## src/rtl/imm_gen_stage.sv

```systemverilog
// imm_gen_stage: registered immediate generator with a valid/ready handshake.
// Decodes I/S/B/J/U/Z/SHAMT immediates from a 32-bit instruction word, sign- or
// zero-extended to XLEN, and flags the reserved selector 3'b111.
// Optional feature macro: IMM_GEN_SKID_EN adds a skid register and a registered in_ready.
// Without it, in_ready = !out_valid | out_ready.

`ifndef DATA_WIDTH
`define DATA_WIDTH 32
`endif

module imm_gen_stage #(
  parameter int unsigned XLEN  = `DATA_WIDTH,
  parameter int unsigned TAG_W = 32
) (
  input  logic             clk,
  input  logic             rst_n,
  input  logic             in_valid,
  output logic             in_ready,
  input  logic [31:0]      in_instr,
  input  logic [2:0]       in_imm_sel,
  input  logic [TAG_W-1:0] in_tag,
  output logic             out_valid,
  input  logic             out_ready,
  output logic [XLEN-1:0]  out_imm,
  output logic [TAG_W-1:0] out_tag,
  output logic             out_err
);

`ifdef IMM_GEN_SKID_EN
  typedef enum logic [1:0] {StEmpty, StBusy, StFull} state_e;
`else
  typedef enum logic [1:0] {StEmpty, StBusy} state_e;
`endif

  state_e state_q, state_d;

  logic            in_xfer, out_xfer;
  logic            s;
  logic [XLEN-1:0] new_imm;
  logic            new_err;
  logic            load_main;

  logic [XLEN-1:0]  main_imm_q;
  logic [TAG_W-1:0] main_tag_q;
  logic             main_err_q;

  // Opcode bits never feed any immediate.
  logic unused_opcode;
  assign unused_opcode = ^in_instr[6:0];

  assign in_xfer  = in_valid & in_ready;
  assign out_xfer = out_valid & out_ready;
  assign s        = in_instr[31];

  // Immediate decode of the word currently offered at the input.
  always_comb begin
    new_imm = '0;
    new_err = 1'b0;
    unique case (in_imm_sel)
      3'b000: new_imm = {{(XLEN-12){s}}, in_instr[31:20]};
      3'b001: new_imm = {{(XLEN-12){s}}, in_instr[31:25], in_instr[11:7]};
      3'b010: new_imm = {{(XLEN-12){s}}, in_instr[7], in_instr[30:25], in_instr[11:8], 1'b0};
      3'b011: new_imm = {{(XLEN-20){s}}, in_instr[19:12], in_instr[20], in_instr[30:21], 1'b0};
      // Upper bits above 30 are copies of instr[31], which covers RV64 LUI/AUIPC.
      3'b100: new_imm = {{(XLEN-31){s}}, in_instr[30:12], 12'b0};
      3'b101: new_imm = {{(XLEN-5){1'b0}}, in_instr[19:15]};
      3'b110: begin
        if (XLEN == 64) new_imm = {{(XLEN-6){1'b0}}, in_instr[25:20]};
        else            new_imm = {{(XLEN-5){1'b0}}, in_instr[24:20]};
      end
      3'b111: new_err = 1'b1;
      default: new_err = 1'b1;
    endcase
  end

  // State register.
  always_ff @(posedge clk) begin
    if (!rst_n) state_q <= StEmpty;
    else        state_q <= state_d;
  end

  // Next-state logic.
  always_comb begin
    state_d = state_q;
    unique case (state_q)
      StEmpty: if (in_xfer) state_d = StBusy;
`ifdef IMM_GEN_SKID_EN
      StBusy: begin
        if (in_xfer && !out_xfer)      state_d = StFull;
        else if (!in_xfer && out_xfer) state_d = StEmpty;
      end
      StFull: if (out_xfer) state_d = StBusy;
`else
      StBusy: if (out_xfer && !in_xfer) state_d = StEmpty;
`endif
      default: state_d = StEmpty;
    endcase
  end

  // Handshake outputs; reset masks both so nothing transfers while rst_n is low.
  always_comb begin
    out_valid = rst_n && (state_q != StEmpty);
`ifdef IMM_GEN_SKID_EN
    in_ready  = rst_n && (state_q != StFull);
`else
    in_ready  = rst_n && ((state_q == StEmpty) || out_ready);
`endif
  end

`ifdef IMM_GEN_SKID_EN
  logic             load_skid, load_from_skid;
  logic [XLEN-1:0]  skid_imm_q;
  logic [TAG_W-1:0] skid_tag_q;
  logic             skid_err_q;

  // Route the accepted entry to main or skid, and refill main from skid on drain.
  always_comb begin
    load_main      = in_xfer && ((state_q == StEmpty) || ((state_q == StBusy) && out_xfer));
    load_skid      = in_xfer && (state_q == StBusy) && !out_xfer;
    load_from_skid = out_xfer && (state_q == StFull);
  end

  // Skid register.
  always_ff @(posedge clk) begin
    if (!rst_n) begin
      skid_imm_q <= '0;
      skid_tag_q <= '0;
      skid_err_q <= 1'b0;
    end else if (load_skid) begin
      skid_imm_q <= new_imm;
      skid_tag_q <= in_tag;
      skid_err_q <= new_err;
    end
  end

  // Main register, drives the outputs.
  always_ff @(posedge clk) begin
    if (!rst_n) begin
      main_imm_q <= '0;
      main_tag_q <= '0;
      main_err_q <= 1'b0;
    end else if (load_from_skid) begin
      main_imm_q <= skid_imm_q;
      main_tag_q <= skid_tag_q;
      main_err_q <= skid_err_q;
    end else if (load_main) begin
      main_imm_q <= new_imm;
      main_tag_q <= in_tag;
      main_err_q <= new_err;
    end
  end
`else
  // in_ready already guarantees main is empty or draining on an input transfer.
  always_comb begin
    load_main = in_xfer;
  end

  // Main register, drives the outputs.
  always_ff @(posedge clk) begin
    if (!rst_n) begin
      main_imm_q <= '0;
      main_tag_q <= '0;
      main_err_q <= 1'b0;
    end else if (load_main) begin
      main_imm_q <= new_imm;
      main_tag_q <= in_tag;
      main_err_q <= new_err;
    end
  end
`endif

  assign out_imm = main_imm_q;
  assign out_tag = main_tag_q;
  assign out_err = main_err_q;

endmodule

```

## config.mk

```make
export PLATFORM = ihp-sg13g2
export DESIGN_NAME = imm_gen_stage
export DESIGN_NICKNAME = d
export VERILOG_FILES = /design/src/rtl/imm_gen_stage.sv
export SDC_FILE = /design/constraint.sdc
export NUM_CORES = 1
export LEC_CHECK = 0
export BUFFER_PORTS_ARGS = -buffer_cell sg13g2_buf_1
export CAP_MARGIN = 20
export CORE_UTILIZATION = 53
export CTS_CLUSTER_DIAMETER = 30
export DETAILED_ROUTE_END_ITERATION = 12
export GPL_ROUTABILITY_DRIVEN = 0
export MAX_ROUTING_LAYER = Metal4
export PLACE_DENSITY = 0.88
export SLEW_MARGIN = 10
export SYNTH_ARGS = -nofsm -noshare
export SYNTH_HDL_FRONTEND = slang
export SYNTH_SLANG_ARGS = --single-unit
export TNS_END_PERCENT = 30
```

## constraint.sdc

```tcl
create_clock -name clk -period 2.8 [get_ports clk]
set_input_delay 0.28 -clock clk [delete_from_list [all_inputs] [get_ports clk]]
set_output_delay 0.28 -clock clk [all_outputs]
set_load 0.02 [all_outputs]
```

==> results of run 1 <==
cell type report:
class,instances,share of cell area
clock inverters,14,0.0103
multi-input cells,203,0.255
repair buffers,159,0.156
clock buffers,17,0.0528
inverters,35,0.0257
flip-flops and latches,66,0.436
tie cells,66,0.0646
Yosys cell counts:
cell type | number | area (um2)
sg13g2_dfrbpq_1 | 66 | 3230
sg13g2_mux2_1 | 6 | 109
sg13g2_nand2_1 | 47 | 341
sg13g2_nor2b_1 | 3 | 27.2
sg13g2_or2_1 | 2 | 18.1
sg13g2_and2_1 | 7 | 63.5
sg13g2_nand3b_1 | 1 | 12.7
sg13g2_o21ai_1 | 45 | 408
sg13g2_a22oi_1 | 24 | 260
sg13g2_nand3_1 | 41 | 372
sg13g2_inv_1 | 35 | 191
sg13g2_a21oi_1 | 9 | 81.6
sg13g2_or3_1 | 1 | 12.7
sg13g2_nor2b_2 | 2 | 25.4
sg13g2_a21o_1 | 6 | 76.2
sg13g2_buf_8 | 5 | 118
sg13g2_buf_2 | 7 | 63.5
sg13g2_nand2_2 | 1 | 10.9
sg13g2_nor2_1 | 4 | 29.0
sg13g2_and3_1 | 1 | 12.7
sg13g2_nor2_2 | 2 | 21.8
sg13g2_buf_4 | 7 | 102
sg13g2_tiehi | 1 | 7.26
sg13g2_buf_1 | 7 | 50.8
sg13g2_nor3_1 | 1 | 9.07
cell families after synthesis:
logic type             Yosys count
flip-flops                      66
multiplexers                     6
buffers and inverters           61
AO/OA/AOI/OAI                   84
other                            1
AND/OR/NAND/NOR                113
worst max-delay path by stage:
stage,end,slack (ns),cells past startpoint
finish,out_tag[24],1.21,8
global route,out_tag[24],1.07,8
CTS,out_tag[24],1.21,8
detailed placement,out_tag[21],1.04,9
global placement,out_tag[23],1.15,9
floorplan,out_valid,1.71,4
worst max-delay path: cells and delay by family, from the launching register on:
| family | cells | cell delay [ns] |
|---|---|---|
| buffers and inverters | 4 | 0.72 |
| AND/OR/NAND/NOR | 3 | 0.49 |
| flip-flops | 1 | 0.18 |
| AO/OA/AOI/OAI | 1 | 0.07 |
layout by cell type, fill, tap and decap left out, drive strengths merged:
cell type	n
a21o	6
a21oi	9
a22oi	24
and2	7
and3	1
buf	176
dfrbpq	66
inv	49
mux2	6
nand2	48
nand3	41
nand3b	1
nor2	6
nor2b	5
nor3	1
o21ai	45
or2	2
or3	1
tiehi	66
power by group through the flow:
| stage | registers, mW | logic, mW | clock network, mW |
|---|---|---|---|
| 6_report | 1.38 | 0.219 | 0.714 |
| 5_1_grt | 1.38 | 0.244 | 0.773 |
| 4_1_cts | 1.38 | 0.220 | 0.727 |
| 3_5_place_dp | 1.39 | 0.218 | 0 |
| 3_3_place_gp | 1.39 | 0.211 | 0 |
| 2_1_floorplan | 1.43 | 0.102 | 0 |
flip-flops by register name (all words and copies together), names as in the netlist:
signal and cells:
state_q 1, out_tag 32, out_imm 32, out_err 1
routing by layer:
layer | GRT usage | up-vias | wire length (um)
Metal5 | - | - | 0
Metal4 | 0 | 0 | 270
Metal3 | 0.146 | 58 | 5680
Metal2 | 0.231 | 1214 | 6530
Metal1 | - | 1551 | -
stage by stage:
step | cells | setup slack, ns
floorplan | 396 | 1.71
global placement | 529 | 1.15
detailed placement | 529 | 1.04
CTS | 560 | 1.21
global route | 560 | 1.07
finish | 560 | 1.21
==> results by stage, run 1 <==
Run status:
- The run finished, with violations left.
- The checks that failed: max-fanout violations.

Setup path:
- The worst register-to-register path ends at out_tag[24].
- The slowest cell on the critical path is sg13g2_buf_1.
- The arrival time at the worst endpoint is roughly 1.8 ns.
- In this run the worst path has a maximum fanout of 8.
- The critical path goes through nor2b_1 > or2_1 > buf_1 > buf_2 > buf_1 > buf_1 > nand3_1 > o21ai_1.
- The reg-to-reg critical path startpoint is state_q[0].
- STA classifies the critical path endpoint as a register.
- STA classifies the critical path startpoint as a register.
- By startpoint and endpoint, the worst setup path is classified as reg2reg.
- The largest stage delay on the critical path is ~0.21 ns.
- The worst register-to-register path has a depth of 8.
- The critical path launch point is state_q[0].
- The cell type with the highest occurrence count on the critical path is sg13g2_buf_1.
- The required time at the worst-slack endpoint is 2.99 ns.
- Across all register-to-register paths, the minimum setup slack is between 1 and 1.5 ns.

Detailed routing:
- Dividing the detail-routed wire length by the instance count gives 22.3 um.
- In the routed layout, each cell is associated on average with a via count of 5.04.
- After detailed routing, the total wire length is 12500 um.
- The number of nets with antenna violations after routing is 0.
- The final route contains 2823 vias.
- In this run, the number of DRC markers left after iteration 0 of detailed routing was 185.
- The pre-antenna-repair detailed-routing pass consisted of 4 iterations.
- After detailed routing, the number of remaining DRC violations is 0.

Timing:
- The number of max-fanout violations in the final report is 1.
- At the pin with the least slew margin, the transition time is 0.586 ns.
- Based on the critical path, the design can be clocked at up to 629 MHz.
- The hold violation total from the final report was 0.
- The count of final max-slew check failures is 0.
- In this run the tightest slew margin relative to its limit is 0.766.
- The worst path in the final design needs a cycle of 1.59 ns, including I/O delays and setup.
- The worst setup skew after layout is 0.00401 ns.
- The final setup violation count is 0.
- The total negative slack for setup checks is 0 ns.
- Final hold analysis gives a worst-case slack of 0.120 ns.
- Setup repair after global routing left no endpoint under its margin.
- The final critical-path share of the clock period is 0.567.

Die:
- The design received a total of 0 well taps at floorplan.
- The floorplan has 26 rows.
- From left edge to right edge, the die measures between 100 and 150 um.
- The die covers 19100 um2.
- The die is 138 um tall.
- The region available for standard cell placement spans roughly 10000 um2.
- In this run the count of I/O pins placed on the die edge is 138.
- The starting density of the core is 0.560.

Global route:
- The first global-routing pass estimated 19600 um of wire.
- For this run, the total global-route usage over all layers was measured as 0.128.
- Global routing finished with a remaining overflow of 0.
- The pin count of the biggest net entering global routing is 17.
- The number of global-route vias before repair came to ~3000.
- The number of antenna violations at the first check in global routing was 0.

Layout:
- The antenna cell count is 0.
- Counting the fill cells in the layout gives 463.
- The flip-flop and latch area is 3230 um2.
- For this run, the share of the core covered by cells in the final layout is 0.735.
- The final design area excluding fillers is 7420 um2.
- Summing all multi-input logic gate instances after layout gives 1890 um2.
- The number of nets in the layout is 619.
- The area growth from synthesis to layout is 31.1%.
- The share of layout cells above drive strength 1 is 0.0411.

Pwr:
- The switching portion of total power is 0.188.
- Summed over all cells, the static leakage comes to 210 nW.
- The total power is 2.31 mW.
- The combinational fraction of design power is 0.095.
- In this run the power density over the cells is ~310 nW/um2.
- The share of total power dissipated in sequential elements is 0.596.
- Summed over all nets, the switching power comes to around 0.44 mW.
- The internal power of the cells is 1.88 mW.
- The worst IR drop on VDD is roughly 0.0046 V.
- Of the total power, the clock network draws 0.309.

Clock network:
- The clock root buffer is sg13g2_buf_4.
- The cts-stage hold buffer count is 0.
- The total of cells resized after clock tree synthesis is 0.
- Buffers inserted during clock tree synthesis total 17.
- The tree built by TritonCTS fans out to 66 sinks.
- The clock tree buffer depth is 2.
- Clock-pin slew was measured on the worst setup and hold paths at about 0.030 ns.
- In this run the number of H-tree levels came out at 4.
- For the worst-skew pair, the clock arrives at the later sink with an insertion delay of around 0.33 ns.
- The CTS tree is built.
- The number of buffers inserted to repair setup after CTS is 0.

Synth:
- In this run, synthesis produced a sequential element count of 66.
- Synthesis handed over a netlist of approximately 330 instances.
- The count of different cell masters after synthesis is 25.
- For this run, the register share of the synthesized area comes to 0.572.
- After synthesis, the largest family of logic cells by area is simple AND/OR/NAND/NOR gates.
- After synthesis, the mean cell area works out to 17.1 um2.
- Of the total synthesized cell area, the portion taken by AND, OR, NAND and NOR gates is 0.169.
- Of the total synthesized cell area, the portion taken by XOR and XNOR cells is 0.
- The netlist area before placement is 5660 um2.
- The synthesized-area fraction occupied by ao, oa, aoi and oai cells was 0.146.
- For this run, the number of Yosys warnings is 1.
- The share of synthesized area spent on multiplexers is 0.0192.

Worst hold path:
- For hold timing, the worst endpoint is out_tag[27].
- Counting instances, the worst hold path has a depth of 3.
- The class of the tightest hold or removal check is in2reg.
- The worst hold path startpoint is in_tag[27].

Placed design:
- Input and output buffers added on the ports amount to 130.
- After legalization and detailed placement, the total HPWL measured 10200 um.
- Summing all placed instances gives a cell area of 6950 um2.

Flow run:
- The count of max-cap constraint violations is 0.
Note: power is estimated with default switching activity, not from simulation.
==> run 2: changes to the inputs <==
--- a/config.mk
+++ b/config.mk
@@ -5,14 +5,15 @@
 export SDC_FILE = /design/constraint.sdc
 export NUM_CORES = 1
 export LEC_CHECK = 0
+export ABC_AREA = 1
 export BUFFER_PORTS_ARGS = -buffer_cell sg13g2_buf_1
 export CAP_MARGIN = 20
-export CORE_UTILIZATION = 53
+export CORE_UTILIZATION = 45
 export CTS_CLUSTER_DIAMETER = 30
 export DETAILED_ROUTE_END_ITERATION = 12
 export GPL_ROUTABILITY_DRIVEN = 0
 export MAX_ROUTING_LAYER = Metal4
-export PLACE_DENSITY = 0.88
+export PLACE_DENSITY = 0.79
 export SLEW_MARGIN = 10
 export SYNTH_ARGS = -nofsm -noshare
 export SYNTH_HDL_FRONTEND = slang
==> constraint.sdc (replaced) <==
create_clock -name clk -period 1.4 [get_ports clk]
set_input_delay 0.14 -clock clk [delete_from_list [all_inputs] [get_ports clk]]
set_output_delay 0.14 -clock clk [all_outputs]
set_load 0.02 [all_outputs]
==> run 2 against run 1 <==
Against the previous run:
- the run still ends with max-fanout violations unresolved
- sequential share of layout area is 4.3 points lower
- critical path type unchanged
- largest power group unchanged
- synthesized cell count rose by 5.7%
- critical path depth fell by 1
- worst setup slack got worse by 0.96 ns
- routed wire length up 14%
- first-iteration DRC count fell by 7.6%
- non-clock buffer count up 49
- cell area increased by 11%
- sequential cell count did not move
- combinational power grew to 2.5 times the previous value
- die area grew 13%
- core utilization decreased by 6.1 points
==> results by stage, run 2 <==
Run status:
- Run status: finished with violations (unchanged).
- Violations in the final reports: max-fanout violations (unchanged).

Die:
- The width of the chip is 147 um (was 138 um).
- The core box area is 12200 um2 (was 10100 um2).
- The tapcell count is 0 (unchanged).
- The vertical die dimension was 147 um (was 138 um).
- The number of ports placed on the die boundary is 138 (unchanged).
- The starting density of the core is 0.463 (was 0.560).
- The number of standard-cell rows in the floorplan is 29 (was 26).
- The full die area is 21600 um2 (was 19100 um2).

Synth:
- The dominant register cell in the synthesized netlist was sg13g2_dfrbpq_1 (unchanged).
- The count of different cell masters after synthesis is 21 (was 25).
- The per-instance average area after synthesis came to 16.1 um2 (was 17.1 um2).
- The fraction of synthesized cell area taken by the top area cell type is 0.573 (was 0.572).
- The sequential cell area fraction in the yosys report is 0.573 (was 0.572).
- The number of synthesized register bits was 66 (unchanged).
- The yosys synthesis warning count is 1 (unchanged).
- List of most frequent post-synthesis cells: 66 x sg13g2_dfrbpq_1, 55 x sg13g2_nand2_1, 45 x sg13g2_inv_1, 41 x sg13g2_nand3_1, 40 x sg13g2_o21ai_1 (was 66 x sg13g2_dfrbpq_1, 47 x sg13g2_nand2_1, 45 x sg13g2_o21ai_1, 41 x sg13g2_nand3_1, 35 x sg13g2_inv_1).
- The largest area contributor in the netlist is sg13g2_dfrbpq_1 (unchanged).
- The most used standard cell by instance count after synthesis was sg13g2_dfrbpq_1 (unchanged).
- Top cells by area, synth: sg13g2_dfrbpq_1 57%, sg13g2_nand2_1 7.1%, sg13g2_nand3_1 6.6%, sg13g2_o21ai_1 6.4%, sg13g2_inv_1 4.3% (was sg13g2_dfrbpq_1 57%, sg13g2_o21ai_1 7.2%, sg13g2_nand3_1 6.6%, sg13g2_nand2_1 6.0%, sg13g2_a22oi_1 4.6%).
- The netlist area before placement is 5650 um2 (was 5660 um2).
- The post-synthesis cell count is 350 (was 331).

Clock network:
- The worst-skew pair later-pin latency was 0.33 ns (about the same).
- The clock tree buffer depth is 2 (unchanged).
- The cts-stage hold buffer count is 45 (was 0).
- The CTS tree is built (unchanged).
- The post-CTS clock slew at the launch and capture registers of the worst setup and hold paths was 0.03 ns (about the same).
- The number of sinks driven by the clock tree is 66 (unchanged).
- The H-tree depth is 4 (unchanged).
- The total of cells resized after clock tree synthesis is 0 (unchanged).
- The total CTS buffers is 17 (unchanged).
- The number of buffers inserted to repair setup after CTS is 0 (unchanged).
- The clock root buffer is sg13g2_buf_4 (unchanged).

Timing:
- The worst setup slack after layout is 0.249 ns (was 1.21 ns).
- The transition time at the pin with the least slew margin is 0.427 ns (was 0.586 ns).
- The worst setup skew after layout was 0.00304 ns (was 0.00401 ns).
- The count of final max-slew check failures is 0 (unchanged).
- The shortest clock period the worst path allows after layout was 1.15 ns (was 1.59 ns).
- The highest clock rate came to 869 MHz (was 629 MHz).
- The final critical-path share of the clock period is 0.822 (was 0.567).
- The final setup violation count was 0 (unchanged).
- The total negative slack for setup checks was 0 ns (unchanged).
- The number of max-fanout violations in the final report is 1 (unchanged).
- RSZ-0062 raised after global routing: no (unchanged).
- The relative max-transition margin was 0.830 (was 0.766).
- The hold violation total from the final report is 0 (unchanged).

Layout:
- The most common cell after layout, fill and taps aside is sg13g2_buf_1 (unchanged).
- Leading cell types in the layout, fill and taps excluded: 158 x sg13g2_buf_1, 66 x sg13g2_dfrbpq_1, 66 x sg13g2_tiehi (unchanged).
- The core occupancy in the finished layout is 0.673 (was 0.735).
- The fill cell total of the finished layout is 604 (was 463).
- The share of layout cells above drive strength 1 is 0.0475 (was 0.0411).
- The antenna cell count is 0 (unchanged).
- The final cell count without fillers is 631 (was 560).
- The growth of design area from synthesis to finish was 45.6% (was 31.1%).
- The number of nets in the layout was 690 (was 619).

Global route:
- The number of global-route vias before repair is 3166 (was 2947).
- The number of antenna violations at the first check in global routing came to 0 (unchanged).
- The first-pass GRT wire length came to 21800 um (was 19600 um).
- The leftover overflow at the end of global routing is 0 (unchanged).
- The pin count of the biggest net entering global routing is 17 (unchanged).
- The global-route usage over all layers was 0.126 (was 0.128).

Detailed routing:
- The via total after detailed routing is 3148 (was 2823).
- The total DRC errors in the routed layout is 0 (unchanged).
- The mean routed wirelength per cell was 22.5 um (was 22.3 um).
- The number of nets with antenna violations after routing is 0 (unchanged).
- The detailed-routing iteration count for the pre-antenna-repair pass is 4 (unchanged).
- The count of routing violations after the opening detailed-route iteration is 171 (was 185).
- The vias per cell is 4.99 (was 5.04).
- The aggregate routed wire length is 14200 um (was 12500 um).

Pwr:
- The worst IR drop on VDD is 0.00971 V (was 0.00458 V).
- The leakage power summed over all cells is 301 nW (was 210 nW).
- The total power came to 4.76 mW (was 2.31 mW).
- The total power per unit cell area is 579 nW/um2 (was 312 nW/um2).

Setup path:
- The kind of critical path is reg2reg (unchanged).
- The capturing element type of the critical path is a register (unchanged).
- The required time at the worst-slack endpoint came to 1.60 ns (was 2.99 ns).
- The arrival time at the worst endpoint was 1.35 ns (was 1.78 ns).
- The startpoint kind of the worst setup timing path is a register (unchanged).
- The largest fanout on the critical path is 8 (unchanged).

Placed design:
- The number of placed cells counting well taps was 555 (was 529).
- The placed wire-length estimate after detailed placement is 10500 um (was 10200 um).
- The number of buffers inserted by port buffering came to 130 (unchanged).
- The post-place setup slack came to 0.204 ns (was 1.04 ns).

Flow run:
- The count of max-cap constraint violations was 0 (unchanged).

Worst hold path:
- The class of the tightest hold or removal check is in2reg (unchanged).
## run 2: changes by cell type after synthesis, moves of 5 or more
| cell | previous run | this run |
|---|---|---|
| sg13g2_o21ai_1 | 45 | 40 |
| sg13g2_nor2b_1 | 3 | 13 |
| sg13g2_mux2_1 | 6 | 0 |
| sg13g2_nand2_1 | 47 | 55 |
| sg13g2_a21o_1 | 6 | 0 |
| sg13g2_nor2_1 | 4 | 19 |
| sg13g2_and2_1 | 7 | 0 |
| sg13g2_inv_1 | 35 | 45 |
| sg13g2_nor3_1 | 1 | 7 |
## run 2: metrics by stage
stage	cell area, um2	hold slack, ns
floorplan	6120	0.243
global placement	7020	0.280
detailed placement	7020	0.286
CTS	8220	0.00838
finish	8220	0.0168
global route	8220	0.00902
## run 2: worst paths after layout
check	start	end	slack, ns	depth (start not counted)
max	state_q[0]	out_tag[31]	0.25	7
min	in_instr[15]	out_imm[15]	0.02	3
max reg2reg	state_q[0]	out_tag[31]	0.25	7
min reg2reg	out_tag[13]	out_tag[13]	0.29	2
## run 2: per-layer routing
| metal | track usage | vias to the layer above | wire (um) |
|---|---|---|---|
| Metal5 | - | - | 0 |
| Metal4 | 0 | 0 | 415 |
| Metal3 | 0.135 | 65 | 6080 |
| Metal2 | 0.241 | 1409 | 7710 |
| Metal1 | - | 1674 | - |
## run 2: logic make-up (layout without fill, tap and decap cells)
kind of cell	count (synthesis)	in the layout	synth area share
compound gates	71	71	0.120
buf+inv	71	287	0.101
flops	66	66	0.573
other cells	1	66	0.00129
simple gates	141	141	0.205
## run 2: layout make-up
class	count	area [um2]	share of cell area
Clock buffer	17	392	0.0477
Timing Repair Buffer	208	1930	0.235
Sequential cell	66	3230	0.393
Inverter	48	270	0.0329
Clock inverter	14	76.2	0.00927
Tie cell	66	479	0.0583
Multi-Input combinational cell	212	1840	0.224
## run 2: critical path, stage by stage (launching register included)
cell and delay (ns):
sg13g2_dfrbpq_1 0.20, sg13g2_nand2_2 0.06, sg13g2_nand3_1 0.06, sg13g2_buf_2 0.15
sg13g2_buf_2 0.15, sg13g2_buf_1 0.19, sg13g2_nand3_1 0.14, sg13g2_o21ai_1 0.06
## run 2: power breakdown
| part | internal, mW | switching (mW) |
|---|---|---|
| registers | 2.73 | 0.0483 |
| clock network | 0.889 | 0.546 |
| logic | 0.224 | 0.325 |
| total | 3.84 | 0.919 |
==> run 3: changes to the inputs <==
--- a/config.mk
+++ b/config.mk
@@ -8,12 +8,12 @@
 export ABC_AREA = 1
 export BUFFER_PORTS_ARGS = -buffer_cell sg13g2_buf_1
 export CAP_MARGIN = 20
-export CORE_UTILIZATION = 45
+export CORE_UTILIZATION = 50
 export CTS_CLUSTER_DIAMETER = 30
 export DETAILED_ROUTE_END_ITERATION = 12
 export GPL_ROUTABILITY_DRIVEN = 0
 export MAX_ROUTING_LAYER = Metal4
-export PLACE_DENSITY = 0.79
+export PLACE_DENSITY = 0.83
 export SLEW_MARGIN = 10
 export SYNTH_ARGS = -nofsm -noshare
 export SYNTH_HDL_FRONTEND = slang
==> constraint.sdc (replaced) <==
create_clock -name clk -period 1.15 [get_ports clk]
set_input_delay 0.115 -clock clk [delete_from_list [all_inputs] [get_ports clk]]
set_output_delay 0.115 -clock clk [all_outputs]
set_load 0.02 [all_outputs]
==> run 3 against run 2 <==
Against the previous run:
- the run still ends with max-fanout violations unresolved
- clock skew grew 0.0012 ns
- sequential cell count unchanged
- cell area up 2.9%
- die area fell by 7.7%
- final cell count is 1.9% higher
- clock power is 21% higher
- combinational power rose by 30%
- core utilization increased by 11 points
- critical endpoint is now out_imm[25]
- largest power group unchanged
==> results by stage, run 3 (same netlist as run 2, synthesis figures left out) <==
Run status:
- Run status: finished with violations (unchanged).
- Violations in the final reports: max-fanout violations (unchanged).

Die:
- The width of the chip is 141 um (was 147 um).
- The number of ports placed on the die boundary is 138 (unchanged).
- The core box area is 10800 um2 (was 12200 um2).
- The number of standard-cell rows in the floorplan came to 27 (was 29).
- The full die area was 20000 um2 (was 21600 um2).
- The vertical die dimension is 141 um (was 147 um).
- The starting density of the core came to 0.524 (was 0.463).
- The tapcell count is 0 (unchanged).

Detailed routing:
- The via total after detailed routing was 3282 (was 3148).
- The mean routed wirelength per cell is 23.0 um (was 22.5 um).
- The vias per cell was 5.10 (was 4.99).
- The number of nets with antenna violations after routing is 0 (unchanged).
- The detailed-routing iteration count for the pre-antenna-repair pass is 6 (was 4).
- The total DRC errors in the routed layout was 0 (unchanged).
- The aggregate routed wire length is 14800 um (was 14200 um).
- The count of routing violations after the opening detailed-route iteration is 200 (was 171).

Timing:
- RSZ-0062 raised after global routing: no (unchanged).
- The count of final max-slew check failures was 0 (unchanged).
- The shortest clock period the worst path allows after layout is 1.08 ns (was 1.15 ns).
- The highest clock rate was 925 MHz (was 869 MHz).
- The relative max-transition margin came to 0.837 (was 0.830).
- The hold violation total from the final report is 0 (unchanged).
- The transition time at the pin with the least slew margin is 0.409 ns (was 0.427 ns).
- The final critical-path share of the clock period was 0.940 (was 0.822).
- The final setup violation count is 0 (unchanged).
- The worst setup skew after layout was 0.00420 ns (was 0.00304 ns).
- The total negative slack for setup checks is 0 ns (unchanged).
- The number of max-fanout violations in the final report is 1 (unchanged).

Global route:
- The number of antenna violations at the first check in global routing is 0 (unchanged).
- The first-pass GRT wire length is 22700 um (was 21800 um).
- The Metal2 capacity usage during global routing came to 0.281 (was 0.241).
- The number of global-route vias before repair is 3247 (was 3166).
- The global-route usage over all layers came to 0.144 (was 0.126).
- The highest-utilization routing layer at the global route stage was Metal2 (unchanged).
- The Metal4 capacity usage during global routing is 0.000233 (was 0).
- The pin count of the biggest net entering global routing is 17 (unchanged).
- The global-route Metal3 utilization is 0.150 (was 0.135).
- The leftover overflow at the end of global routing came to 0 (unchanged).

Clock network:
- The number of sinks driven by the clock tree came to 66 (unchanged).
- The clock root buffer is sg13g2_buf_4 (unchanged).
- The CTS tree is built (unchanged).
- The H-tree depth is 4 (unchanged).
- The total CTS buffers is 17 (unchanged).
- The clock tree buffer depth is 2 (unchanged).
- The worst-skew pair later-pin latency came to 0.33 ns (about the same).
- The number of buffers inserted to repair setup after CTS came to 0 (unchanged).
- The post-CTS clock slew at the launch and capture registers of the worst setup and hold paths is 0.03 ns (about the same).

Flow run:
- The count of max-cap constraint violations is 0 (unchanged).

Placed design:
- The number of buffers inserted by port buffering was 130 (unchanged).
- The placed wire-length estimate after detailed placement is 10500 um (about the same).

Layout:
- The share of layout cells above drive strength 1 is 0.0544 (was 0.0475).
- The growth of design area from synthesis to finish is 49.8% (was 45.6%).
- The antenna cell count came to 0 (unchanged).
- The number of nets in the layout is 702 (was 690).
- The core occupancy in the finished layout is 0.785 (was 0.673).
- The most common cell after layout, fill and taps aside is sg13g2_buf_1 (unchanged).
- Leading cell types in the layout, fill and taps excluded: 157 x sg13g2_buf_1, 66 x sg13g2_dfrbpq_1, 66 x sg13g2_tiehi (was 158 x sg13g2_buf_1, 66 x sg13g2_dfrbpq_1, 66 x sg13g2_tiehi).

Setup path:
- The largest fanout on the critical path is 8 (unchanged).
- The slowest cell on the critical path is sg13g2_dfrbpq_1 (unchanged).
- The startpoint kind of the worst setup timing path is a register (unchanged).
- The required time at the worst-slack endpoint is 1.35 ns (was 1.60 ns).
- The kind of critical path is reg2reg (unchanged).
- The arrival time at the worst endpoint is 1.28 ns (was 1.35 ns).
- Worst path cell trace: nand2_2 > nand3_1 > buf_8 > buf_1 > buf_1 > buf_1 > a22oi_1 (was nand2_2 > nand3_1 > buf_2 > buf_2 > buf_1 > nand3_1 > o21ai_1).
- The largest stage delay on the critical path is 0.20 ns (about the same).
- The cell type with the highest occurrence count on the critical path is sg13g2_buf_1.
- The capturing element type of the critical path was a register (unchanged).

Pwr:
- The total power per unit cell area came to 690 nW/um2 (was 579 nW/um2).
- The worst IR drop on VDD is 0.0105 V (was 0.00971 V).
- The leakage power summed over all cells is 204 nW (was 301 nW).

Worst hold path:
- The class of the tightest hold or removal check is in2reg (unchanged).
-- run 3: cell types whose count changed in the layout (fill, tap and decap cells not counted) --
| cell | previous run | this run |
|---|---|---|
| sg13g2_buf_1 | 158 | 157 |
| sg13g2_buf_8 | 16 | 21 |
| sg13g2_dlygate4sd3_1 | 45 | 53 |
-- run 3: metrics by stage --
step                      power, mW  worst slack [ns]  std cells  hold WS, ns  instance area [um2]
final                          5.84            0.0688        643       0.0272                 8460
after global routing           6.07           0.00325        643       0.0196                 8460
after CTS                      5.85            0.0268        643      0.00277                 8450
after detailed placement       3.99            0.0494        559        0.283                 7120
after global placement         3.97             0.134        559        0.280                 7120
after floorplan                3.75             0.375        415        0.218                 6120
-- run 3: timing repair --
action / in CTS / in global routing
resized for setup: 0 / 4
endpoints found under the hold margin: 54 / 0
endpoints found under the setup margin: 0 / 6
hold buffers: 53 / 0
-- run 3: area by class of cell --
cell class / count / area [um2]
Sequential cell: 66 / 3230
Multi-Input combinational cell: 212 / 1840
Fill cell: 455 / 2320
Clock buffer: 17 / 392
Clock inverter: 14 / 76.2
Timing Repair Buffer: 220 / 2170
Tie cell: 66 / 479
Inverter: 48 / 270
-- run 3: worst paths after layout --
| check | start | endpoint | slack, ns | cells past startpoint |
|---|---|---|---|---|
| max | state_q[0] | out_imm[25] | 0.07 | 7 |
| min | in_tag[0] | out_tag[0] | 0.03 | 3 |
| max reg2reg | state_q[0] | out_imm[25] | 0.07 | 7 |
| min reg2reg | out_tag[3] | out_tag[3] | 0.29 | 2 |
-- run 3: critical path: cells and delay by family (launching register included) --
kind | cells | cell delay [ns]
AOI/OAI and AO/OA | 1 | 0.09
buffers and inverters | 4 | 0.49
and+or+nand+nor | 2 | 0.17
DFF | 1 | 0.20
-- run 3: routing by layer --
layer,vias to the layer above,share of wire,routed length [um]
Metal5,-,0,0
Metal4,0,0.025,368
Metal3,96,0.42,6180
Metal2,1476,0.56,8250
Metal1,1710,-,-
-- run 3: where the power goes --
group	total, mW	internal [mW]	switching [mW]
Combinational	0.715	0.305	0.411
Clock	1.74	1.08	0.661
Sequential	3.38	3.32	0.0598
Total	5.84	4.71	1.13
